===== src/rtl/keypad_decoder.sv =====
// keypad_decoder: column-side reader for a 4x4 active-low matrix keypad.
// Synchronizes column pins and the matching row select, debounces press and
// release, and emits a registered key code with a one-cycle valid strobe.
// Optional: define KEYPAD_MULTIKEY_REJECT_EN to refuse multi-column presses
// (otherwise the lowest-index low column wins).
module keypad_decoder #(
    parameter int DEBOUNCE_CYCLES = 4,
    parameter int CNT_W           = 8
) (
    input  logic       clk,
    input  logic       reset,
    input  logic [3:0] r_sel,
    input  logic [3:0] c_in,
    output logic [3:0] key_code,
    output logic       key_valid,
    output logic       key_held,
    output logic       scan_hold
);

    typedef enum logic [1:0] {IDLE, DEBOUNCE, PRESSED, RELEASE} state_t;

    localparam logic [CNT_W-1:0] DB_LIM = CNT_W'(DEBOUNCE_CYCLES);
    localparam logic [CNT_W-1:0] CNT_ONE = CNT_W'(1);

    state_t           state, state_nx;
    logic [3:0]       c_s1, c_s2, r_s1, r_s2;
    logic [1:0]       row_q, col_q, row_nx, col_nx;
    logic [1:0]       hit_row, hit_col;
    logic [CNT_W-1:0] cnt, cnt_nx, cnt_inc;
    logic [3:0]       code_nx;
    logic             valid_nx, held_nx;
    logic             row_ok, hit, col_low, row_match, multi_bad;

    // Two-flop synchronizers; rows are delayed identically so each column
    // sample stays paired with the row that produced it.
    always_ff @(posedge clk or negedge reset) begin
        if (!reset) begin
            c_s1 <= 4'hF;
            c_s2 <= 4'hF;
            r_s1 <= 4'hF;
            r_s2 <= 4'hF;
        end else begin
            c_s1 <= c_in;
            c_s2 <= c_s1;
            r_s1 <= r_sel;
            r_s2 <= r_s1;
        end
    end

`ifdef KEYPAD_MULTIKEY_REJECT_EN
    assign multi_bad = ($countones(~c_s2) > 1);
`else
    assign multi_bad = 1'b0;
`endif

    // Row decode (only one-hot-low counts) and lowest-index column priority.
    always_comb begin
        row_ok  = 1'b1;
        hit_row = 2'd0;
        case (r_s2)
            4'b1110: hit_row = 2'd0;
            4'b1101: hit_row = 2'd1;
            4'b1011: hit_row = 2'd2;
            4'b0111: hit_row = 2'd3;
            default: row_ok = 1'b0;
        endcase
        if (!c_s2[0])      hit_col = 2'd0;
        else if (!c_s2[1]) hit_col = 2'd1;
        else if (!c_s2[2]) hit_col = 2'd2;
        else               hit_col = 2'd3;
    end

    assign hit       = row_ok && (c_s2 != 4'hF) && !multi_bad;
    assign col_low   = !c_s2[col_q];
    assign row_match = row_ok && (hit_row == row_q);
    assign cnt_inc   = (&cnt) ? cnt : cnt + CNT_ONE;
    assign scan_hold = (state != IDLE);

    function automatic logic [3:0] key_map(input logic [1:0] row, input logic [1:0] col);
        case ({row, col})
            4'h0: key_map = 4'h1;  4'h1: key_map = 4'h2;
            4'h2: key_map = 4'h3;  4'h3: key_map = 4'hA;
            4'h4: key_map = 4'h4;  4'h5: key_map = 4'h5;
            4'h6: key_map = 4'h6;  4'h7: key_map = 4'hB;
            4'h8: key_map = 4'h7;  4'h9: key_map = 4'h8;
            4'hA: key_map = 4'h9;  4'hB: key_map = 4'hC;
            4'hC: key_map = 4'hE;  4'hD: key_map = 4'h0;
            4'hE: key_map = 4'hF;  default: key_map = 4'hD;
        endcase
    endfunction

    // State, captured key position, debounce counter and registered outputs.
    always_ff @(posedge clk or negedge reset) begin
        if (!reset) begin
            state     <= IDLE;
            row_q     <= 2'd0;
            col_q     <= 2'd0;
            cnt       <= '0;
            key_code  <= 4'h0;
            key_valid <= 1'b0;
            key_held  <= 1'b0;
        end else begin
            state     <= state_nx;
            row_q     <= row_nx;
            col_q     <= col_nx;
            cnt       <= cnt_nx;
            key_code  <= code_nx;
            key_valid <= valid_nx;
            key_held  <= held_nx;
        end
    end

    // Next-state: qualify a press for DEBOUNCE_CYCLES samples, then a release.
    always_comb begin
        state_nx = state;
        row_nx   = row_q;
        col_nx   = col_q;
        cnt_nx   = cnt;
        code_nx  = key_code;
        valid_nx = 1'b0;
        held_nx  = key_held;
        case (state)
            IDLE: begin
                if (hit) begin
                    row_nx   = hit_row;
                    col_nx   = hit_col;
                    cnt_nx   = CNT_ONE;
                    state_nx = DEBOUNCE;
                end
            end
            DEBOUNCE: begin
                if (col_low && row_match && !multi_bad) begin
                    cnt_nx = cnt_inc;
                    if (cnt_inc >= DB_LIM) begin
                        code_nx  = key_map(row_q, col_q);
                        valid_nx = 1'b1;
                        held_nx  = 1'b1;
                        state_nx = PRESSED;
                    end
                end else begin
                    cnt_nx   = '0;
                    state_nx = IDLE;
                end
            end
            PRESSED: begin
                if (!col_low) begin
                    cnt_nx   = CNT_ONE;
                    state_nx = RELEASE;
                end
            end
            default: begin
                if (col_low) begin
                    cnt_nx   = '0;
                    state_nx = PRESSED;
                end else if (cnt_inc >= DB_LIM) begin
                    cnt_nx   = '0;
                    held_nx  = 1'b0;
                    state_nx = IDLE;
                end else begin
                    cnt_nx = cnt_inc;
                end
            end
        endcase
    end

endmodule


===== config.mk =====
export PLATFORM = asap7
export DESIGN_NAME = keypad_decoder
export DESIGN_NICKNAME = d
export VERILOG_FILES = /design/src/rtl/keypad_decoder.sv
export SDC_FILE = /design/constraint.sdc
export NUM_CORES = 1
export LEC_CHECK = 0
export ABC_AREA = 1
export BUFFER_PORTS_ARGS = -buffer_cell BUFx2_ASAP7_75t_R
export CORE_ASPECT_RATIO = 0.75
export CORE_MARGIN = 1
export CORE_UTILIZATION = 35
export CORNER = BC
export CTS_CLUSTER_SIZE = 24
export DETAILED_ROUTE_END_ITERATION = 8
export PLACE_DENSITY = 0.59
export REMOVE_ABC_BUFFERS = 1
export SYNTH_ARGS = -nofsm -noshare
export SYNTH_HDL_FRONTEND = slang
export SYNTH_SLANG_ARGS = --single-unit

===== constraint.sdc =====
# times in ps, capacitances in fF
create_clock -name clk -period 250 [get_ports clk]
set_input_delay 12.5 -clock clk [delete_from_list [all_inputs] [get_ports clk]]
set_output_delay 12.5 -clock clk [all_outputs]
set_load 5 [all_outputs]

======== After elaboration in Yosys (flattened, before gate mapping) ========
Memory sizes are Yosys's and may differ from the RTL's. A register that Yosys moved wholly into a read port is not among the register bits.
Index checks and enable logic that the tools add are counted.
word-level totals
  flip-flop bits (word level) ............. 32
  latch bits .............................. 0
  memory bits (writable) .................. 0
  ROM bits ................................ 64
  output and inout port bits .............. 7
  word-level logic and storage cells ...... 73
  memories kept ........................... 1
memories
  name              words  width  read ports  clocked after Yosys merged registers in  write ports  line  RTL
  (name not given)  16     4      1           1                                        0            80    case ({row, col})
cells by class
  $add $sub $neg .......................... 1
  $mul .................................... 0
  divide/modulo/power cells ............... 0
  order comparisons ....................... 2
  equality and inequality tests ........... 13
  shift operators ......................... 0
  multiplexer cells ....................... 29
  bitwise operators ....................... 1
  reductions and logical operators ........ 16
operator list
  cell                                                                      count
  8-bit 2-to-1 mux                                                          6
  8-bit case mux with 3 select lines                                        1
  2-bit 2-to-1 mux                                                          8
  4-bit == test (second input constant)                                     3
  2-bit case mux with 3 select lines                                        2
  1-bit 2-to-1 mux                                                          10
  8-bit by 1-bit adder with 8-bit output (second input constant)            1
  8-bit by 3-bit >= comparator with 1-bit output (second input constant)    1
  4-bit AND reduction                                                       2
  8-bit AND reduction                                                       1
  2-bit inequality test (second input constant)                             3
  5-bit by 1-bit inequality test with 1-bit output (second input constant)  1
  4-bit by 3-bit == test with 1-bit output (second input constant)          1
  4-bit inequality test (second input constant)                             1
  2-bit AND reduction                                                       2
  2-bit nonzero test                                                        2
  4-bit OR reduction                                                        1
  1-bit logical AND                                                         3
  2-bit by 3-bit < comparator with 1-bit output (second input constant)     1
  3-bit inequality test (second input constant)                             1
  3-bit AND reduction                                                       1
  1-bit binary-select mux with 2-bit select                                 1
  2-bit by 1-bit == test with 1-bit output (second input constant)          1
  2-bit == test                                                             1
  other kinds (6)                                                           7

======== Logic depth before layout (Yosys ltp) ========
Gate-level depths: netlist of the first run.
  word-level depth ........................ 7
  gate-level depth with buffers ........... 11

======== Worst setup path after synthesis of the first run ========
Ideal clock, no wire load.
  kind .................................... reg-to-reg
  from .................................... register cnt[0]
  to ...................................... register key_code[0]
  setup time .............................. 15.4 ps
  arrival ................................. 192.1 ps
  required time ........................... 234.6 ps
  path slack .............................. 42.5 ps
  cell stages (with the launch flop) ...... 11
  clock period less this slack ............ 207.5 ps
  cell sequence ........................... DFFASRHQNx1 -> NOR2x2 -> NAND2x2 -> NOR2x2 -> NOR2x2 -> NAND2x1 -> NOR2x1 -> NAND2x2 -> NAND2x2 -> NAND2x1 -> OAI21x1
between the ends
  word-level cells in the longest chain between the ends .. 4
  elaborated cells on any way between the ends .. 5
  classes of those cells .................. add/sub (1); order compare (1); mux (1); reduce/logical (2)
ends and longest elaborated chain
  element                                                                        line  RTL
  from (decl)                                                                    29    logic [CNT_W-1:0] cnt, cnt_nx, cnt_inc;
  from (signal assigned)                                                         106   cnt <= cnt_nx;
  8-bit by 1-bit adder with 8-bit output or 8-bit AND reduction (tied branches)  76    assign cnt_inc = (&cnt) ? cnt : cnt + CNT_ONE;
  8-bit 2-to-1 mux (*)                                                           76
  8-bit by 3-bit >= comparator with 1-bit output (*)                             134   if (cnt_inc >= DB_LIM) begin
  3-bit AND reduction (no source line) (*)                                       --
  to (decl)                                                                      14    output logic [3:0] key_code,
Every way passes the cells marked *; elsewhere a longest branch is shown, timed or not.
A chain may end at the register's enable or synchronous reset.

======== Worst setup path after layout of the first run ========
  from .................................... register cnt[0]
  to ...................................... register key_code[1]
Same word-level chain as after synthesis.

==> impl_metrics.yaml, run 1 <==
run_status:
  status: "complete, but fails checks"
  failed_checks: "hold timing"
critical_path:
  crit_slowest_cell: "DFFASRHQNx1"
  critPathMaxFanout: 10
  critical_path.startpoint_type: "register"
  path_cells: "NOR2x2 -> NAND2x2 -> NOR2x2 -> NOR2x2 -> NAND2x1 -> NOR2x1 -> NAND2x2 -> NAND2x2 -> NAND2x1 -> OAI21x1"
  worst_ep_arrival_time_ps: 258
  crit_required_ps: 278
  critPathMaxStageDelay_ps: 55
  end_kind: "register"
  path_class: "reg2reg"
floorplanning:
  die_w_um: 12.9
  start_util: 0.366
  rows: 29
  fp.dieH_um: 10.1
  coreArea_um2: 84.6
  num_io_pins: 17
  die-area_um2: 130
global_routing:
  grt_max_degree: 37
  grt_pass1_vias: 1801
  grt_pass1_wl_um: 807
  grt_usage: 0.0488
  grt_overflow_total: 0
sta:
  hold_violations: 7
  max_freq_mhz: 4350
  clock_skew_ps: 2.55
  timing.slew.headroom: 0.475
  layout_setup_ws_ps: 20.1
  min_period_ps: 230
  fin_setup_tns_ps: 0
  rsz0062_at_grt: "false"
  holdWs_ps: -8.10
  finalMaxSlewViolations: 0
  min_period_over_period: 0.920
  tightest_slew_ps: 168
  finalSetupViolCount: 0
drt:
  viasPerCell: 5.43
  ant_nets: 0
  drt-total-wl_um: 473
  drt_iter0_drc: 33
  drt-pass1-iter-count: 3
  drc: 0
  wl_per_cell_um: 1.33
  num_vias: 1933
yosys:
  yosysTopAreaCellShare: 0.441
  ys_top_cells_by_area: "DFFASRHQNx1, OAI21x1, NAND2x1, INVx1, NOR2x1"
  synthDistinctLibCells: 31
  synth_cells: 216
  async_flop_share: 1.00
  synth_commonest_cells: "INVx1, DFFASRHQNx1, NAND2x1"
  synth_top_area_cell: "DFFASRHQNx1"
  synth_seq_area_share: 0.441
  ys_ff_latch: 36
  ys_warn_count: 1
  ys.flop_type: "DFFASRHQNx1"
  yosysMostFrequentCell: "INVx1"
  avgSynthCellArea_um2: 0.143
  netlist_area_um2: 31.0
power_and_ir_drop:
  ir_worst_vdd_v: 0.00552
  p_leak_nw: 18.1
  powerDensity_nw_per_um2: 20900
placement:
  dp_hpwl_um: 352
  portBuffers: 16
  dpl_worst_slack_ps: 25.6
  gp_congestion: 0.547
final_layout:
  antenna_cells: 0
  fin_util: 0.446
  drive_above_1_share: 0.305
  area_growth_pct: 21.9
  fillers: 450
  final_nets: 307
min_path:
  worstHoldPathType: "in2async"
clock_network:
  tritoncts: "done"
  clk_latency_ps: 42
  cts.htree.levels: 2
  cts_made_buffers: 5
  cts_sinks: 36
  cts_buffer_depth: 2
  cts-resized-gates: 0
  root_buffer: "BUFx4"
  clkTransAtPathRegs_ps: 19
flow_run:
  maxCapViolCount: 0
[report_power, final]
group	internal (mW)	switching, mW	leakage [nW]
logic	0.164	0.234	13.5
registers	0.202	0.0472	3.99
clock network	0.0563	0.0849	0.593
total	0.422	0.366	18.1
[registers in the layout, indices dropped and copies added, names as in the netlist]
name	flops
cnt	8
key_code	4
state	2
r_s1	4
key_valid	1
c_s2	4
col_q	2
r_s2	4
row_q	2
key_held	1
c_s1	4
[timing repair]
action / 4_1_cts / 5_1_grt
hold buffers: 25 / 0
hold endpoints to repair: 28 / 0
setup buffers: 0 / 0
[worst paths after layout]
check / startpoint / end / slack [ps] / cells past startpoint
worst max-delay path: cnt[0] / key_code[1] / 20 / 10
worst min-delay path: reset / cnt[5] / -8 / 2
worst max register to register: cnt[0] / key_code[1] / 20 / 10
worst min register to register: r_s1[2] / r_s2[2] / 29 / 1
max in group asynchronous: reset / r_s2[0] / 176 / 2
min in group clk: r_sel[3] / r_s1[3] / 2 / 4
[through the flow]
stage | hold WS (ps) | power [mW] | area, um2 | std cells
final | -8.10 | 0.788 | 37.7 | 356
after global routing | 0.0151 | 0.819 | 37.7 | 356
after CTS | 0.657 | 0.795 | 37.7 | 356
after detailed placement | 13.6 | 0.644 | 35.1 | 323
after global placement | 13.5 | 0.641 | 35.1 | 323
after floorplan | -13.3 | 0.591 | 32.1 | 247
[per-layer routing]
| metal | GRT usage | wire [um] |
|---|---|---|
| M2 | 0.121 | 220 |
| M3 | 0.0822 | 208 |
| M4 | 0.0221 | 34 |
| M5 | 0.0151 | 9 |
| M6 | 0 | 0 |
| M7 | 0 | 0 |
[critical path: cells and delay by family (launching register included)]
kind | cells | cell delay [ps]
flops | 1 | 55
compound gates | 1 | 7
simple gates | 9 | 147
[logic make-up (layout without fill, tap and decap cells)]
group / Yosys count / count (layout) / share of synthesized area
other: 1 / 36 / 0.00141
and+or+nand+nor: 74 / 74 / 0.254
AOI/OAI and AO/OA: 50 / 50 / 0.182
xor gates and xnor gates: 8 / 8 / 0.0424
buffers and inverters: 47 / 94 / 0.0796
DFF: 36 / 36 / 0.441
[cells in the final DEF (no fill, tap or decap), drive strengths merged, types with 2 or more instances in the layout]
master / instances
TIEHI: 36
AND4: 2
NAND3: 6
AOI21: 9
OAI22: 3
OR2: 3
OAI21: 19
NAND2: 28
NOR2: 25
XOR2: 5
BUF: 48
DFFASRHQN: 36
INV: 46
AND3: 4
AND2: 4
OA21: 8
XNOR2: 3
AO21: 9
[layout make-up]
class	instances	area, um2	area share
Inverter	43	2.07	0.0549
Tie cell	36	1.57	0.0417
Timing Repair Buffer	43	3.16	0.0838
Multi-Input combinational cell	132	14.8	0.392
Sequential cell	36	13.6	0.362
Clock inverter	3	0.277	0.00734
Tap cell	58	1.69	0.0448
Clock buffer	5	0.510	0.0135
Note: power is estimated with default switching activity, not from simulation.
==> run 2, diff against run 1 <==
--- a/config.mk
+++ b/config.mk
@@ -9,11 +9,11 @@
 export BUFFER_PORTS_ARGS = -buffer_cell BUFx2_ASAP7_75t_R
 export CORE_ASPECT_RATIO = 0.75
 export CORE_MARGIN = 1
-export CORE_UTILIZATION = 35
+export CORE_UTILIZATION = 29
 export CORNER = BC
 export CTS_CLUSTER_SIZE = 24
 export DETAILED_ROUTE_END_ITERATION = 8
-export PLACE_DENSITY = 0.59
+export PLACE_DENSITY = 0.52
 export REMOVE_ABC_BUFFERS = 1
 export SYNTH_ARGS = -nofsm -noshare
 export SYNTH_HDL_FRONTEND = slang
==> impl_metrics.yaml, run 2 (synthesis gave the netlist of run 1 again) <==
sta:
  finalMaxSlewViolations: 0
  rsz0062_at_grt: "false"
  tightest_slew_ps: 141
  min_period_over_period: 0.919
  max_freq_mhz: 4350
  clock_skew_ps: 2.29
  fin_setup_tns_ps: 0
  holdWs_ps: 2.38
  min_period_ps: 230
  finalSetupViolCount: 0
  hold_violations: 0
  timing.slew.headroom: 0.559
clock_network:
  cts-resized-gates: 0
  cts_buffer_depth: 2
  post-cts-setup-buffers: 0
  tritoncts: "done"
  clk_latency_ps: 42
  root_buffer: "BUFx4"
  cts_made_buffers: 5
  cts_sinks: 36
  cts.htree.levels: 2
  clkTransAtPathRegs_ps: 18
floorplanning:
  start_util: 0.302
  rows: 32
  coreArea_um2: 103
  die-area_um2: 152
  die_w_um: 13.9
  fp.dieH_um: 10.9
  num_io_pins: 17
min_path:
  worstHoldPathType: "in2reg"
global_routing:
  grt_use_m4: 0.0216
  gr-max-usage-layer: "M2"
  grt_usage: 0.0424
  grt_pass1_vias: 1816
  grt_overflow_total: 0
  grt_max_degree: 37
  use_m3: 0.0710
  grt_pass1_wl_um: 825
  use_m2: 0.107
final_layout:
  antenna_cells: 0
  final_cell_mix: "BUFx2, INVx1, DFFASRHQNx1, TIEHIx1, NAND2x1"
  final_nets: 307
  top_register: "cnt"
  area_growth_pct: 22.8
  largest_reg_flops: 8
  layout_commonest_cell: "BUFx2"
  drive_above_1_share: 0.305
critical_path:
  cp_common_cell: "OAI21x1"
  critPathMaxFanout: 8
  critical_path.startpoint_type: "register"
  path_class: "reg2reg"
  worst_ep_arrival_time_ps: 258
  end_kind: "register"
  crit_required_ps: 278
  crit_slowest_cell: "DFFASRHQNx1"
  critPathMaxStageDelay_ps: 71
  path_cells: "INVx8 -> NOR2x2 -> OAI21x1 -> NAND2x2 -> OR2x2 -> OAI21x1 -> INVx5 -> OAI21x1 -> NAND2x1 -> NAND2x2"
power_and_ir_drop:
  p_leak_nw: 18.2
  ir_worst_vdd_v: 0.00389
  powerDensity_nw_per_um2: 21200
drt:
  drt_iter0_drc: 28
  drc: 0
  viasPerCell: 5.27
  drt-pass1-iter-count: 4
  wl_per_cell_um: 1.31
  drt-total-wl_um: 474
  num_vias: 1909
  ant_nets: 0
flow_run:
  maxCapViolCount: 0
placement:
  dp_hpwl_um: 365
  gp_congestion: 0.515
  portBuffers: 16
run_status:
  status: "finished clean"
[run 2: changes by cell type in the layout (fill, tap and decap cells not counted), sizes merged]
cell | previous run | this run
INV | 46 | 45
BUF | 48 | 49
[run 2: through the flow]
step	cells	worst slack, ps	utilization	instance area (um2)	power [mW]
2_1_floorplan	247	32.0	-	32.1	0.591
3_3_place_gp	329	22.2	0.344	35.3	0.647
3_5_place_dp	329	24.2	0.344	35.3	0.646
4_1_cts	362	20.6	0.370	38.0	0.813
5_1_grt	362	11.1	0.370	38.0	0.840
6_report	362	20.3	0.370	38.0	0.806
[run 2: what timing repair did]
| item | CTS | global route |
|---|---|---|
| setup endpoints to repair | 0 | 0 |
| endpoints found under the hold margin | 28 | 0 |
| hold buffers | 25 | 0 |
[run 2: metal layers]
metal | vias up | routed length (um)
M1 | 794 | -
M2 | 1047 | 220
M3 | 61 | 207
M4 | 7 | 39
M5 | 0 | 6
M6 | 0 | 0
M7 | - | 0
[run 2: power by group]
part           switching, mW  total [mW]  internal, mW
Sequential            0.0464       0.249         0.202
Clock                 0.0794       0.159        0.0794
Combinational          0.234       0.398         0.164
Total                  0.360       0.806         0.445
[run 2: critical path: cells and delay by family, from the launching register on]
kind,cells,cell delay (ps)
flops,1,71
simple gates,5,66
buf+inv,2,30
compound gates,3,43
[run 2: path summary, 6_finish.rpt]
check | from | endpoint | slack (ps) | cells after the start
setup / recovery | col_q[0] | state[1] | 20 | 10
hold / removal | c_in[3] | c_s1[3] | 2 | 4
setup reg to reg | col_q[0] | state[1] | 20 | 10
hold reg to reg | c_s1[2] | c_s2[2] | 31 | 1
max in group asynchronous | reset | c_s2[2] | 185 | 2
min in group asynchronous | reset | cnt[4] | 3 | 2
[run 2: cell type report]
cell class	instances	area (um2)
clock buffer	6	0.744
clock inverter	2	0.160
fill	507	64.6
inverter	43	2.07
multi-input combinational	132	14.8
sequential	36	13.6
tap	64	1.87
tie	36	1.57
timing repair buffer	43	3.16
==> run 3, diff against run 2 <==
--- a/config.mk
+++ b/config.mk
@@ -13,7 +13,7 @@
 export CORNER = BC
 export CTS_CLUSTER_SIZE = 24
 export DETAILED_ROUTE_END_ITERATION = 8
-export PLACE_DENSITY = 0.52
+export PLACE_DENSITY = 0.54
 export REMOVE_ABC_BUFFERS = 1
 export SYNTH_ARGS = -nofsm -noshare
 export SYNTH_HDL_FRONTEND = slang
==> constraint.sdc (replaced) <==
# times in ps, capacitances in fF
create_clock -name clk -period 195 [get_ports clk]
set_input_delay 9.75 -clock clk [delete_from_list [all_inputs] [get_ports clk]]
set_output_delay 9.75 -clock clk [all_outputs]
set_load 5 [all_outputs]
==> impl_metrics.yaml, run 3 (synthesis gave the netlist of run 1 again) <==
final_layout:
  top_register: "cnt"
  layout_commonest_cell: "BUFx3"
  final_nets: 374
  area_growth_pct: 43.8
  final_cell_mix: "BUFx3, BUFx2, INVx1, DFFASRHQNx1, TIEHIx1"
  antenna_cells: 0
  largest_reg_flops: 8
  fin_util: 0.434
  fillers: 523
  drive_above_1_share: 0.449
floorplanning:
  coreArea_um2: 103
  start_util: 0.302
  rows: 32
  num_io_pins: 17
  fp.dieH_um: 10.9
  die-area_um2: 152
  die_w_um: 13.9
flow_run:
  maxCapViolCount: 0
critical_path:
  path_cells: "NOR2x2 -> NAND2x2 -> BUFx3 -> OAI21x1 -> OAI21x1 -> NAND2x1 -> NOR2x2 -> AOI21x1 -> NAND2x1 -> NAND2x2"
  crit_slowest_cell: "DFFASRHQNx1"
  critPathMaxStageDelay_ps: 51
  end_kind: "register"
  path_class: "reg2reg"
  critical_path.startpoint_type: "register"
  critPathMaxFanout: 8
  crit_required_ps: 224
  worst_ep_arrival_time_ps: 233
clock_network:
  clk_latency_ps: 42
  cts_sinks: 36
  cts_made_buffers: 5
  tritoncts: "done"
  cts.htree.levels: 2
  cts_buffer_depth: 2
  clkTransAtPathRegs_ps: 18
  root_buffer: "BUFx4"
global_routing:
  grt_max_degree: 19
  grt_pass1_wl_um: 958
  grt_usage: 0.0488
  grt_overflow_total: 0
  grt_pass1_vias: 2118
sta:
  tightest_slew_ps: 89.3
  min_period_ps: 205
  timing.slew.headroom: 0.721
  hold_violations: 0
  holdWs_ps: 11.4
  max_freq_mhz: 4890
  rsz0062_at_grt: "true"
  layout_setup_ws_ps: -9.50
  min_period_over_period: 1.05
  fin_setup_tns_ps: -84.3
  clock_skew_ps: 2.72
  finalSetupViolCount: 14
  finalMaxSlewViolations: 0
drt:
  drc: 0
  wl_per_cell_um: 1.32
  dr_wl_m3_um: 259
  viasPerCell: 5.27
  drt_iter0_drc: 13
  drt-pass1-iter-count: 2
  topRoutingLayerUsed: "M5"
  m4_wirelength_um: 47
  num_vias: 2262
  drt-total-wl_um: 567
  wirelength_m2_um: 252
  ant_nets: 0
placement:
  gp_congestion: 0.542
  portBuffers: 16
  dp_hpwl_um: 420
run_status:
  failed_checks: "setup timing"
  status: "complete, but fails checks"
power_and_ir_drop:
  p_leak_nw: 25.9
  ir_worst_vdd_v: 0.00819
  powerDensity_nw_per_um2: 27600
min_path:
  worstHoldPathType: "in2async"
[run 3: repair_timing]
action | in CTS | in global routing
setup buffers | 1 | 5
gates resized for setup | 6 | 4
endpoints found under the setup margin | 19 | 18
pin swaps | 7 | 9
hold buffers | 35 | 0
hold endpoints to repair | 27 | 0
[run 3: routing by layer]
layer,GRT usage,vias to the layer above
M7,0,-
M6,0,0
M5,0.0112,0
M4,0.0214,14
M3,0.0911,72
M2,0.116,1246
M1,-,930
[run 3: critical path, delay by kind of cell (launching register included)]
kind                   cells  cell delay [ps]
flip-flops                 1               51
AND/OR/NAND/NOR            6               85
buffers and inverters      1               16
AO/OA/AOI/OAI              3               36
[run 3: layout make-up]
type	instances	area, um2	share of cell area
Multi-Input combinational cell	132	15.1	0.338
Sequential cell	36	13.6	0.307
Timing Repair Buffer	110	9.17	0.206
Inverter	43	2.11	0.0475
Tap cell	64	1.87	0.0419
Tie cell	36	1.57	0.0354
Clock buffer	7	0.977	0.0219
Clock inverter	1	0.102	0.00229
[run 3: final timing paths]
| kind | start | to | slack, ps | cells past startpoint |
|---|---|---|---|---|
| hold / removal | reset | r_s2[0] | 11 | 3 |
| setup reg to reg | cnt[1] | state[1] | -10 | 10 |
| min in group clk | c_in[3] | c_s1[3] | 12 | 5 |
| setup / recovery | cnt[1] | state[1] | -10 | 10 |
| hold reg to reg | r_s1[3] | r_s2[3] | 30 | 1 |
| max in group asynchronous | reset | col_q[1] | 145 | 4 |
[run 3: stage by stage]
stage	instance area, um2	total power, mW	cells	setup WS, ps
5_1_grt	44.5	1.27	429	-14.9
6_report	44.5	1.23	429	-9.50
3_5_place_dp	39.9	0.960	380	-10.7
3_3_place_gp	39.9	0.956	380	-8.60
4_1_cts	43.8	1.23	424	-10.5
2_1_floorplan	32.1	0.758	247	-23.0
[run 3: report_power, final]
part	total (mW)	switching, mW	internal, mW
Clock	0.238	0.103	0.134
Combinational	0.703	0.368	0.335
Sequential	0.290	0.0306	0.259
